`config.mk`:
```
export PLATFORM = ihp-sg13g2
export DESIGN_NAME = mmap_arbiter_flat
export DESIGN_NICKNAME = d
export VERILOG_FILES = /design/src/rtl/base.sv /design/src/rtl/mmap_region.sv /design/src/rtl/fault_latch.sv /design/src/rtl/mmap_arbiter.sv /design/src/flat_wrapper.sv
export SDC_FILE = /design/constraint.sdc
export NUM_CORES = 1
export LEC_CHECK = 0
export BUFFER_PORTS_ARGS = -buffer_cell sg13g2_buf_2
export CAP_MARGIN = 10
export CORE_ASPECT_RATIO = 1.1
export CORE_MARGIN = 25
export CORE_UTILIZATION = 45
export DETAILED_ROUTE_END_ITERATION = 12
export PLACE_DENSITY = 0.85
export SETUP_SLACK_MARGIN = 0.15
export SKIP_CTS_REPAIR_TIMING = 1
export SKIP_LAST_GASP = 1
export SYNTH_ARGS = -nofsm -noshare
export SYNTH_HDL_FRONTEND = slang
export SYNTH_HIERARCHICAL = 1
export SYNTH_SLANG_ARGS = --single-unit
export TNS_END_PERCENT = 30
```
`constraint.sdc`:
```
create_clock -name clk -period 1.6 [get_ports clk]
set_input_delay 0.08 -clock clk [delete_from_list [all_inputs] [get_ports clk]]
set_output_delay 0.08 -clock clk [all_outputs]
set_load 0.005 [all_outputs]
```
`src/rtl/base.sv`:
```
// Shared types and constants for the CPU-side memory-map path.
package base;

  typedef enum logic {
    FETCH = 1'b0,
    DATA  = 1'b1
  } grant_e;

  typedef logic [1:0] arb_state_e;
  localparam arb_state_e IDLE   = 2'd0;
  localparam arb_state_e ACCESS = 2'd1;
  localparam arb_state_e RESP   = 2'd2;

  localparam logic [2:0] FAULT_EXEC  = 3'b100;
  localparam logic [2:0] FAULT_READ  = 3'b010;
  localparam logic [2:0] FAULT_WRITE = 3'b001;

endpackage

```
`src/rtl/mmap_region.sv`:
```
// Bus between the CPU-side arbiter and a memory-map region decoder.
interface mmap_region #(
  parameter int unsigned ADDR_W = 22
);
  logic              request_exec;
  logic              rw_request;
  logic              is_write;
  logic [ADDR_W-1:0] addr;
  logic [31:0]       write_word;
  logic [31:0]       exec_word;
  logic [31:0]       read_word;
  logic              word_level_io;
  logic              fault_exec;
  logic              fault_read;
  logic              fault_write;
  logic              fault_einval;

  modport CPU (
    output request_exec, rw_request, is_write, addr, write_word,
    input  exec_word, read_word, word_level_io,
    input  fault_exec, fault_read, fault_write, fault_einval
  );

  modport REGION (
    input  request_exec, rw_request, is_write, addr, write_word,
    output exec_word, read_word, word_level_io,
    output fault_exec, fault_read, fault_write, fault_einval
  );
endinterface

```
`src/rtl/fault_latch.sv`:
```
// First-fault-wins cause/address latch; a capture coinciding with a clear is kept.
module fault_latch #(
  parameter int unsigned ADDR_W = 22
) (
  input  logic              clk,
  input  logic              rst,
  input  logic              capture,
  input  logic              clear,
  input  logic [2:0]        new_cause,
  input  logic [ADDR_W-1:0] new_addr,
  output logic              pending,
  output logic [2:0]        cause,
  output logic [ADDR_W-1:0] addr
);

  logic              pending_q;
  logic [2:0]        cause_q;
  logic [ADDR_W-1:0] addr_q;

  always_ff @(posedge clk) begin
    if (rst) begin
      pending_q <= 1'b0;
      cause_q   <= '0;
      addr_q    <= '0;
    end else if (capture && (!pending_q || clear)) begin
      pending_q <= 1'b1;
      cause_q   <= new_cause;
      addr_q    <= new_addr;
    end else if (clear) begin
      pending_q <= 1'b0;
      cause_q   <= '0;
      addr_q    <= '0;
    end
  end

  assign pending = pending_q;
  assign cause   = cause_q;
  assign addr    = addr_q;

endmodule

```
`src/rtl/mmap_arbiter.sv`:
```
// Round-robin arbiter between instruction fetch and load/store for one mmap_region bus.
module mmap_arbiter
  import base::*;
#(
  parameter int unsigned ADDR_W = 22
) (
  input  logic              clk,
  input  logic              rst,
  input  logic              fetch_req,
  input  logic [ADDR_W-1:0] fetch_addr,
  output logic              fetch_valid,
  output logic [31:0]       fetch_word,
  output logic              fetch_fault,
  input  logic              data_req,
  input  logic              data_we,
  input  logic [ADDR_W-1:0] data_addr,
  input  logic [31:0]       data_wdata,
  output logic              data_valid,
  output logic [31:0]       data_rdata,
  output logic              data_fault,
  output logic              fault_pending,
  output logic [2:0]        fault_cause,
  output logic [ADDR_W-1:0] fault_addr,
  input  logic              fault_clear,
  mmap_region.CPU           bus
);

  arb_state_e        state_q, state_d;
  grant_e            last_grant_q, op_port_q, grant_port;
  logic [ADDR_W-1:0] op_addr_q;
  logic              op_we_q;
  logic [31:0]       op_wdata_q;
  logic [31:0]       fetch_word_q, data_rdata_q;
  logic              fetch_fault_q, data_fault_q;
  logic              access_fault, capture;
  logic [2:0]        access_cause;
  logic              unused_word_level_io;

  assign unused_word_level_io = bus.word_level_io;

  // On a tie the port that lost last time wins.
  assign grant_port = (fetch_req && (!data_req || last_grant_q == DATA)) ? FETCH : DATA;

  always_comb begin
    state_d = state_q;
    case (state_q)
      IDLE:    if (fetch_req || data_req) state_d = ACCESS;
      ACCESS:  state_d = RESP;
      default: state_d = IDLE;
    endcase
  end

  always_comb begin
    bus.request_exec = 1'b0;
    bus.rw_request   = 1'b0;
    bus.is_write     = 1'b0;
    bus.addr         = '0;
    bus.write_word   = '0;
    if (state_q == ACCESS) begin
      bus.addr = op_addr_q;
      if (op_port_q == FETCH) begin
        bus.request_exec = 1'b1;
      end else begin
        bus.rw_request = 1'b1;
        bus.is_write   = op_we_q;
        bus.write_word = op_we_q ? op_wdata_q : '0;
      end
    end
  end

  // einval is exec-class for fetches and read-class for data accesses.
  always_comb begin
    if (op_port_q == FETCH) begin
      access_fault = bus.fault_exec | bus.fault_einval;
      access_cause = FAULT_EXEC;
    end else begin
      access_fault = bus.fault_read | bus.fault_write | bus.fault_einval;
      access_cause = (bus.fault_read | bus.fault_einval) ? FAULT_READ : FAULT_WRITE;
    end
  end

  assign capture = (state_q == ACCESS) && access_fault;

  always_ff @(posedge clk) begin
    if (rst) begin
      state_q       <= IDLE;
      last_grant_q  <= DATA;
      op_port_q     <= FETCH;
      op_addr_q     <= '0;
      op_we_q       <= 1'b0;
      op_wdata_q    <= '0;
      fetch_word_q  <= '0;
      fetch_fault_q <= 1'b0;
      data_rdata_q  <= '0;
      data_fault_q  <= 1'b0;
    end else begin
      state_q <= state_d;
      if (state_q == IDLE && (fetch_req || data_req)) begin
        op_port_q <= grant_port;
        if (grant_port == FETCH) begin
          op_addr_q  <= fetch_addr;
          op_we_q    <= 1'b0;
          op_wdata_q <= '0;
        end else begin
          op_addr_q  <= data_addr;
          op_we_q    <= data_we;
          op_wdata_q <= data_wdata;
        end
      end
      if (state_q == ACCESS) begin
        last_grant_q <= op_port_q;
        if (op_port_q == FETCH) begin
          fetch_word_q  <= bus.exec_word;
          fetch_fault_q <= access_fault;
        end else begin
          data_rdata_q <= (op_we_q || access_fault) ? '0 : bus.read_word;
          data_fault_q <= access_fault;
        end
      end
    end
  end

  assign fetch_valid = (state_q == RESP) && (op_port_q == FETCH);
  assign data_valid  = (state_q == RESP) && (op_port_q == DATA);
  assign fetch_word  = fetch_word_q;
  assign fetch_fault = fetch_fault_q;
  assign data_rdata  = data_rdata_q;
  assign data_fault  = data_fault_q;

  fault_latch #(
    .ADDR_W (ADDR_W)
  ) u_fault_latch (
    .clk       (clk),
    .rst       (rst),
    .capture   (capture),
    .clear     (fault_clear),
    .new_cause (access_cause),
    .new_addr  (op_addr_q),
    .pending   (fault_pending),
    .cause     (fault_cause),
    .addr      (fault_addr)
  );

endmodule

```
`src/flat_wrapper.sv`:
```
// flat-port wrapper written by rule: the top's interface ports become plain ports
module mmap_arbiter_flat import base::*;
#(
  parameter int unsigned ADDR_W = 22
)
  (clk, rst, fetch_req, fetch_addr, fetch_valid, fetch_word, fetch_fault, data_req, data_we, data_addr, data_wdata, data_valid, data_rdata, data_fault, fault_pending, fault_cause, fault_addr, fault_clear, bus_request_exec, bus_rw_request, bus_is_write, bus_addr, bus_write_word, bus_exec_word, bus_read_word, bus_word_level_io, bus_fault_exec, bus_fault_read, bus_fault_write, bus_fault_einval);
  mmap_region #(.ADDR_W(ADDR_W)) bus_i ();
  input  logic clk;
  input  logic rst;
  input  logic fetch_req;
  input  logic [ADDR_W-1:0] fetch_addr;
  output logic fetch_valid;
  output logic [31:0] fetch_word;
  output logic fetch_fault;
  input  logic data_req;
  input  logic data_we;
  input  logic [ADDR_W-1:0] data_addr;
  input  logic [31:0] data_wdata;
  output logic data_valid;
  output logic [31:0] data_rdata;
  output logic data_fault;
  output logic fault_pending;
  output logic [2:0] fault_cause;
  output logic [ADDR_W-1:0] fault_addr;
  input  logic fault_clear;
  output wire logic [$bits(bus_i.request_exec)-1:0] bus_request_exec;
  output wire logic [$bits(bus_i.rw_request)-1:0] bus_rw_request;
  output wire logic [$bits(bus_i.is_write)-1:0] bus_is_write;
  output wire logic [$bits(bus_i.addr)-1:0] bus_addr;
  output wire logic [$bits(bus_i.write_word)-1:0] bus_write_word;
  input wire logic [$bits(bus_i.exec_word)-1:0] bus_exec_word;
  input wire logic [$bits(bus_i.read_word)-1:0] bus_read_word;
  input wire logic [$bits(bus_i.word_level_io)-1:0] bus_word_level_io;
  input wire logic [$bits(bus_i.fault_exec)-1:0] bus_fault_exec;
  input wire logic [$bits(bus_i.fault_read)-1:0] bus_fault_read;
  input wire logic [$bits(bus_i.fault_write)-1:0] bus_fault_write;
  input wire logic [$bits(bus_i.fault_einval)-1:0] bus_fault_einval;
  assign bus_request_exec = bus_i.request_exec;
  assign bus_rw_request = bus_i.rw_request;
  assign bus_is_write = bus_i.is_write;
  assign bus_addr = bus_i.addr;
  assign bus_write_word = bus_i.write_word;
  assign bus_i.exec_word = bus_exec_word;
  assign bus_i.read_word = bus_read_word;
  assign bus_i.word_level_io = bus_word_level_io;
  assign bus_i.fault_exec = bus_fault_exec;
  assign bus_i.fault_read = bus_fault_read;
  assign bus_i.fault_write = bus_fault_write;
  assign bus_i.fault_einval = bus_fault_einval;
  mmap_arbiter #(.ADDR_W(ADDR_W)) u_core (.clk(clk), .rst(rst), .fetch_req(fetch_req), .fetch_addr(fetch_addr), .fetch_valid(fetch_valid), .fetch_word(fetch_word), .fetch_fault(fetch_fault), .data_req(data_req), .data_we(data_we), .data_addr(data_addr), .data_wdata(data_wdata), .data_valid(data_valid), .data_rdata(data_rdata), .data_fault(data_fault), .fault_pending(fault_pending), .fault_cause(fault_cause), .fault_addr(fault_addr), .fault_clear(fault_clear), .bus(bus_i));
endmodule
```
==> flow_summary_export.csv, run 1 <==
group,metric,value,unit
yosys,seq_area_frac_synth,0.5381,
run_status,outcome,"complete, but fails checks",
grt,overflow,0,
pwr,internal-power,8.822,mW
place,dp.cells,1318,
cells_and_area,fin_nets,1646,
floorplan,die_width,216.6,um
timing,relSlewSlack,0.8461,
cells_and_area,nFillCells,1290,
worst_setup_path,crit_arrival,1.29,ns
hold_path,hold_path_class,"input port to flop",
worst_setup_path,r2r_slack,0.28,ns
drt,initialDrtViolationCount,992,
place,preCtsSetupSlack,0.1704,ns
worst_setup_path,cp_max_fo,8,
place,gp_congestion,0.5580,
yosys,synth_cells,830,
timing,fin_crit_sh,0.8579,
timing,min_period,1.373,ns
yosys,synth_comb_area_leader,"simple AND/OR/NAND/NOR gates",
cells_and_area,n_antenna_cell,0,
cells_and_area,fin_cells,1502,
drt,ant_nets,0,
yosys,syn_area,0.01375,mm2
grt,antenna_found_initial,0,
drt,vias_per_cell,5.905,
worst_setup_path,worst_setup_path_end_kind,"output pin",
pwr,p_comb_frac,0.100,
timing,drv_fanout,1,
grt,grt_pass1_vias,7616,
run_status,violations,"fanout limit",
drt,avgRoutedWirePerCell,29.38,um
clock_network,htree_levels,5,
clock_network,path_clk_slew,0.03,ns
pwr,p_sw,1.974,mW
pwr,power_frac_seq,0.502,
place,dp_hpwl,31380,um
cells_and_area,layout-drive-gt1-share,0.2570,
floorplan,die_area,0.05054,mm2
yosys,syn_area_per_cell,16.56,um2
cells_and_area,fin_area,0.02121,mm2
yosys,ys_types,28,
floorplan,start_util,0.4562,
timing,setup_violations,0,
drt,via_count,8870,
clock_network,cts_buffer_depth,3,
floorplan,fp.coreArea,0.03013,mm2
worst_setup_path,start_kind,"flop",
cells_and_area,seqCellArea,0.007403,mm2
drt,drt-total-wl,44120,um
place,placed_area,0.01754,mm2
drt,first_pass_iters,5,
worst_setup_path,crit_type,"flop to output pin",
cells_and_area,multiInputGateArea,0.004961,mm2
floorplan,nWellTaps,0,
worst_setup_path,required,1.52,ns
pwr,ir_drop,0.009875,V
floorplan,die_h,233.3,um
timing,slew_violations,0,
pwr,p_clk_frac,0.399,
timing,timing.final.ws_setup,0.2273,ns
cells_and_area,area_growth,54.28,%
clock_network,cts_buffers,49,
place,io_buffers,300,
pwr,switching_share,0.1828,
timing,fmax,728.5,MHz
clock_network,cts_tree,"built",
timing,worst_slew_pin_slew,0.3859,ns
floorplan,ios,302,
grt,grt_usage,0.09757,
pwr,p_per_area,509.1,mW/mm2
timing,tns,0,ns
drt,wl_metal2,23410,um
yosys,yosysWarnings,5,
drt,metal4_length,3818,um
drt,routed-wl-metal3,16870,um
timing,hold_viol,0,
pwr,power_leakage,753.4,nW
clock_network,clockRootBuffer,"buf_8",
yosys,synthXorXnorAreaFrac,0,
yosys,ys_ff_latch,151,
yosys,synth-simple-area-share,0.1921,
clock_network,clk_latency,0.37,ns
timing,skew,0.006223,ns
clock_network,cts_sinks,151,
yosys,synth_compound_area_frac,0.1686,
drt,drcViolationCount,0,
grt,grt_pass1_wl,55870,um
floorplan,rows,48,
grt,grt_start_max_net_pins,17,
run,drv_cap,0,
yosys,muxShareOfSynthArea,0,
timing,rsz0062_at_grt,"no",
state kept, by name, indices dropped and copies added, names as in the netlist:
register / count
u_core/data_rdata: 32
u_core/fetch_word: 32
u_core/op_wdata_q: 32
u_core/op_addr_q: 22
u_core/u_fault_latch/addr: 22
u_core/u_fault_latch/cause: 3
u_core/state_q: 2
u_core/data_fault: 1
u_core/fetch_fault: 1
u_core/last_grant_q: 1
u_core/op_port_q: 1
u_core/op_we_q: 1
u_core/u_fault_latch/pending: 1
path summary, 6_finish.rpt:
check                             from                             to  cells past startpoint
setup / recovery     u_core/state_q[1]              bus_write_word[8]                      7
setup reg to reg      u_core/op_port_q   u_core/u_fault_latch/addr[8]                      8
hold / removal             fault_clear   u_core/u_fault_latch/pending                      3
hold reg to reg   u_core/op_addr_q[17]  u_core/u_fault_latch/addr[17]                      2
cells in the final DEF, fill, tap and decap left out, drive strengths merged, types with 44 or more instances in the layout:
master       synthesis  layout
dfrbpq             151     151
tiehi                2     151
and2                55      55
buf                 96     489
o21ai              148     148
nand3               97      97
nand4               58      58
a221oi              44      44
dlygate4sd3          0     121
inv                 65      74
synthesized netlist by cell type:
| master | instances | share of area |
|---|---|---|
| nor2_2 | 1 | 0.00079 |
| nand3_1 | 97 | 0.064 |
| nor2b_2 | 1 | 0.00092 |
| tiehi | 2 | 0.0011 |
| and3_1 | 1 | 0.00092 |
| inv_1 | 62 | 0.025 |
| nand4_1 | 58 | 0.046 |
| buf_8 | 13 | 0.022 |
| nor3_2 | 2 | 0.0024 |
| buf_4 | 8 | 0.0084 |
| nand2b_2 | 1 | 0.0011 |
| nand3b_1 | 1 | 0.00092 |
| inv_2 | 2 | 0.0011 |
| a21oi_1 | 37 | 0.024 |
| and2_1 | 55 | 0.036 |
| nand2_1 | 28 | 0.015 |
| nor3_1 | 3 | 0.0020 |
| or2_1 | 3 | 0.0020 |
| nor2_1 | 29 | 0.015 |
| nor2b_1 | 2 | 0.0013 |
| o21ai_1 | 148 | 0.098 |
| a221oi_1 | 44 | 0.046 |
| buf_1 | 49 | 0.026 |
| nor4_1 | 1 | 0.00079 |
| inv_4 | 1 | 0.00079 |
| buf_2 | 26 | 0.017 |
| dfrbpq_1 | 151 | 0.54 |
| nand2b_1 | 4 | 0.0026 |
logic make-up (layout without fill, tap and decap cells):
family | count (synthesis) | after routing
buf+inv | 161 | 684
simple gates | 287 | 287
flops | 151 | 151
compound gates | 229 | 229
other cells | 2 | 151
metrics by stage:
| step | total power, mW | util | hold slack [ns] |
|---|---|---|---|
| after CTS | 10.58 | 0.6337 | -0.1383 |
| after global routing | 11.13 | 0.7038 | 0.006888 |
| after global placement | 6.252 | 0.5822 | 0.2472 |
| after floorplan | 5.943 | - | 0.1327 |
| final | 10.80 | 0.7038 | 0.01110 |
| after detailed placement | 6.282 | 0.5822 | 0.2508 |
power groups by stage:
stage | registers [mW] | logic [mW] | clock network (mW)
floorplan | 5.43 | 0.511 | 0
global placement | 5.44 | 0.807 | 0
detailed placement | 5.45 | 0.829 | 0
CTS | 5.41 | 0.834 | 4.33
global route | 5.43 | 1.18 | 4.52
finish | 5.42 | 1.08 | 4.30
routing by layer:
metal,track usage,share of wire,up-vias
Metal4,0.002250,0.087,11
Metal3,0.1435,0.38,538
Metal1,-,-,4253
Metal2,0.2577,0.53,4068
Metal5,0,0.00063,-
final cells by class:
cell class,instances,share of cell area
sequential,151,0.3491
multi-input combinational,516,0.2339
inverter,65,0.01720
tie,151,0.05168
clock inverter,9,0.002310
timing repair buffer,561,0.2749
clock buffer,49,0.07093
worst max-delay path, stage by stage (launching register included):
cell and delay [ns]:
dfrbpq_2 0.20, nand2b_2 0.12, buf_4 0.10, nor3_2 0.10
buf_8 0.11, buf_4 0.11, and2_1 0.11, buf_2 0.08
No activity file was read; power rests on OpenSTA's default activity.
==> run 2, diff against run 1 <==
CELL_PAD_IN_SITES_DETAIL_PLACEMENT = 1   (was unset)
CELL_PAD_IN_SITES_GLOBAL_PLACEMENT = 1   (was unset)
CORE_UTILIZATION = 39   (was 45)
PLACE_DENSITY = 0.93   (was 0.85)
==> flow_summary_export.csv, run 2 (synthesis gave the netlist of run 1 again) <==
group,metric,value,unit
place,placed_area,0.01763,mm2
pwr,internal-power,8.839,mW
pwr,p_sw,2.143,mW
drt,drt-total-wl,53420,um
floorplan,die_width,229,um
drt,ant_nets,0,
timing,relSlewSlack,0.8140,
grt,grt_pass1_wl,62580,um
clock_network,path_clk_slew,0.03,ns
grt,grt_pass1_vias,8252,
run_status,outcome,"complete, but fails checks",
place,io_buffers,300,
grt,antenna_found_initial,2,
worst_setup_path,start_kind,"flop",
worst_setup_path,reg2reg_depth,8,
floorplan,die_h,246.9,um
drt,drcViolationCount,0,
timing,hold_viol,1,
clock_network,clk_latency,0.37,ns
clock_network,cts_buffers,49,
grt,grt_usage,0.09872,
clock_network,clockRootBuffer,"buf_8",
grt,overflow,0,
pwr,ir_drop,0.006829,V
timing,timing.final.ws_setup,0.1093,ns
clock_network,cts_tree,"built",
cells_and_area,nFillCells,2308,
worst_setup_path,cp_max_fo,8,
clock_network,cts_sinks,151,
cells_and_area,multiInputGateArea,0.004964,mm2
pwr,switching_share,0.1951,
pwr,p_clk_frac,0.401,
timing,fin_crit_sh,0.9317,
cells_and_area,fin_nets,1658,
place,preCtsSetupSlack,0.2079,ns
timing,setup_violations,0,
pwr,p_per_area,514.2,mW/mm2
timing,fmax,670.8,MHz
pwr,power_leakage,816.7,nW
grt,grt_start_max_net_pins,17,
floorplan,start_util,0.3993,
drt,metal4_length,3763,um
pwr,power_frac_seq,0.493,
worst_setup_path,crit_type,"flop to flop",
floorplan,nWellTaps,0,
timing,whs,-0.003897,ns
worst_setup_path,crit_slowest_cell,"nand4_1",
clock_network,htree_levels,5,
timing,rsz0062_at_grt,"yes",
drt,wl_metal2,30330,um
worst_setup_path,cpPeakStageDelay,0.23,ns
floorplan,rows,51,
run_status,violations,"hold timing, fanout limit",
timing,worst_slew_pin_slew,0.4663,ns
hold_path,hold_path_class,"input port to flop",
cells_and_area,seqCellArea,0.007403,mm2
timing,min_period,1.491,ns
drt,initialDrtViolationCount,1092,
worst_setup_path,crit_arrival,1.71,ns
timing,slew_violations,0,
floorplan,ios,302,
cells_and_area,area_growth,55.40,%
floorplan,die_area,0.05654,mm2
pwr,p_comb_frac,0.106,
drt,avgRoutedWirePerCell,35.23,um
drt,via_count,9225,
cells_and_area,layout-drive-gt1-share,0.2556,
drt,routed-wl-metal3,19290,um
place,gp_congestion,0.5829,
timing,tns,0,ns
hold_path,hold-path-cell-count,3,
timing,skew,0.009954,ns
place,dp_hpwl,35210,um
worst_setup_path,worst_setup_path_end_kind,"flop",
timing,drv_fanout,1,
clock_network,cts_buffer_depth,3,
floorplan,fp.coreArea,0.03442,mm2
run,drv_cap,0,
cells_and_area,final_common_cell,"buf_2",
worst_setup_path,required,1.82,ns
worst_setup_path,crit_chain,"buf_1 -> nand2b_1 -> o21ai_1 -> a21oi_1 -> buf_1 -> buf_1 -> nand4_1 -> o21ai_1",
drt,first_pass_iters,5,
cells_and_area,fin_area,0.02136,mm2
cells_and_area,layout_common_cells,"buf_2 (316), tiehi (151), o21ai_1 (148), dfrbpq_1 (148), buf_1 (128)",
drt,vias_per_cell,6.085,
worst_setup_path,crit_top_cell,"buf_1",
==> run 2: final timing paths <==
check,from,endpoint,slack (ns)
setup / recovery,u_core/op_port_q,u_core/u_fault_latch/addr[14],0.11
setup reg to reg,u_core/op_port_q,u_core/u_fault_latch/addr[14],0.11
hold reg to reg,u_core/data_rdata[26],u_core/data_rdata[26],0.29
hold / removal,bus_fault_einval,u_core/fetch_fault,-0.004
==> run 2: metal layers <==
| metal | part of all wire | vias up | track usage |
|---|---|---|---|
| Metal2 | 0.57 | 4491 | 0.2617 |
| Metal1 | - | 4268 | - |
| Metal5 | 0.00077 | - | 0 |
| Metal3 | 0.36 | 460 | 0.1422 |
| Metal4 | 0.070 | 6 | 0.002837 |
==> run 2: per-stage QoR <==
stage / util / total power [mW] / cells
floorplan: - / 5.943 / 979
global placement: 0.5116 / 6.286 / 1320
detailed placement: 0.5121 / 6.328 / 1322
CTS: 0.5572 / 10.67 / 1380
global route: 0.6205 / 11.31 / 1516
finish: 0.6205 / 10.98 / 1516
==> run 2: power groups by stage <==
stage                     registers, mW  logic, mW  clock network (mW)
after global placement             5.45      0.838                   0
final                              5.42       1.16                4.40
after global routing               5.43       1.26                4.63
after detailed placement           5.46      0.873                   0
after floorplan                    5.43      0.511                   0
after CTS                          5.41      0.881                4.38
==> run 2: area by class of cell <==
type                            count  area share
Timing Repair Buffer              573      0.2789
Clock buffer                       49     0.07042
Clock inverter                      9    0.002293
Sequential cell                   151      0.3466
Antenna cell                        2   0.0005096
Multi-Input combinational cell    516      0.2324
Inverter                           65     0.01758
Tie cell                          151     0.05130
==> run 2: critical path, delay by kind of cell (launching register included) <==
family	cells	cell delay (ns)
flops	1	0.22
compound gates	3	0.38
buf+inv	3	0.46
simple gates	2	0.28
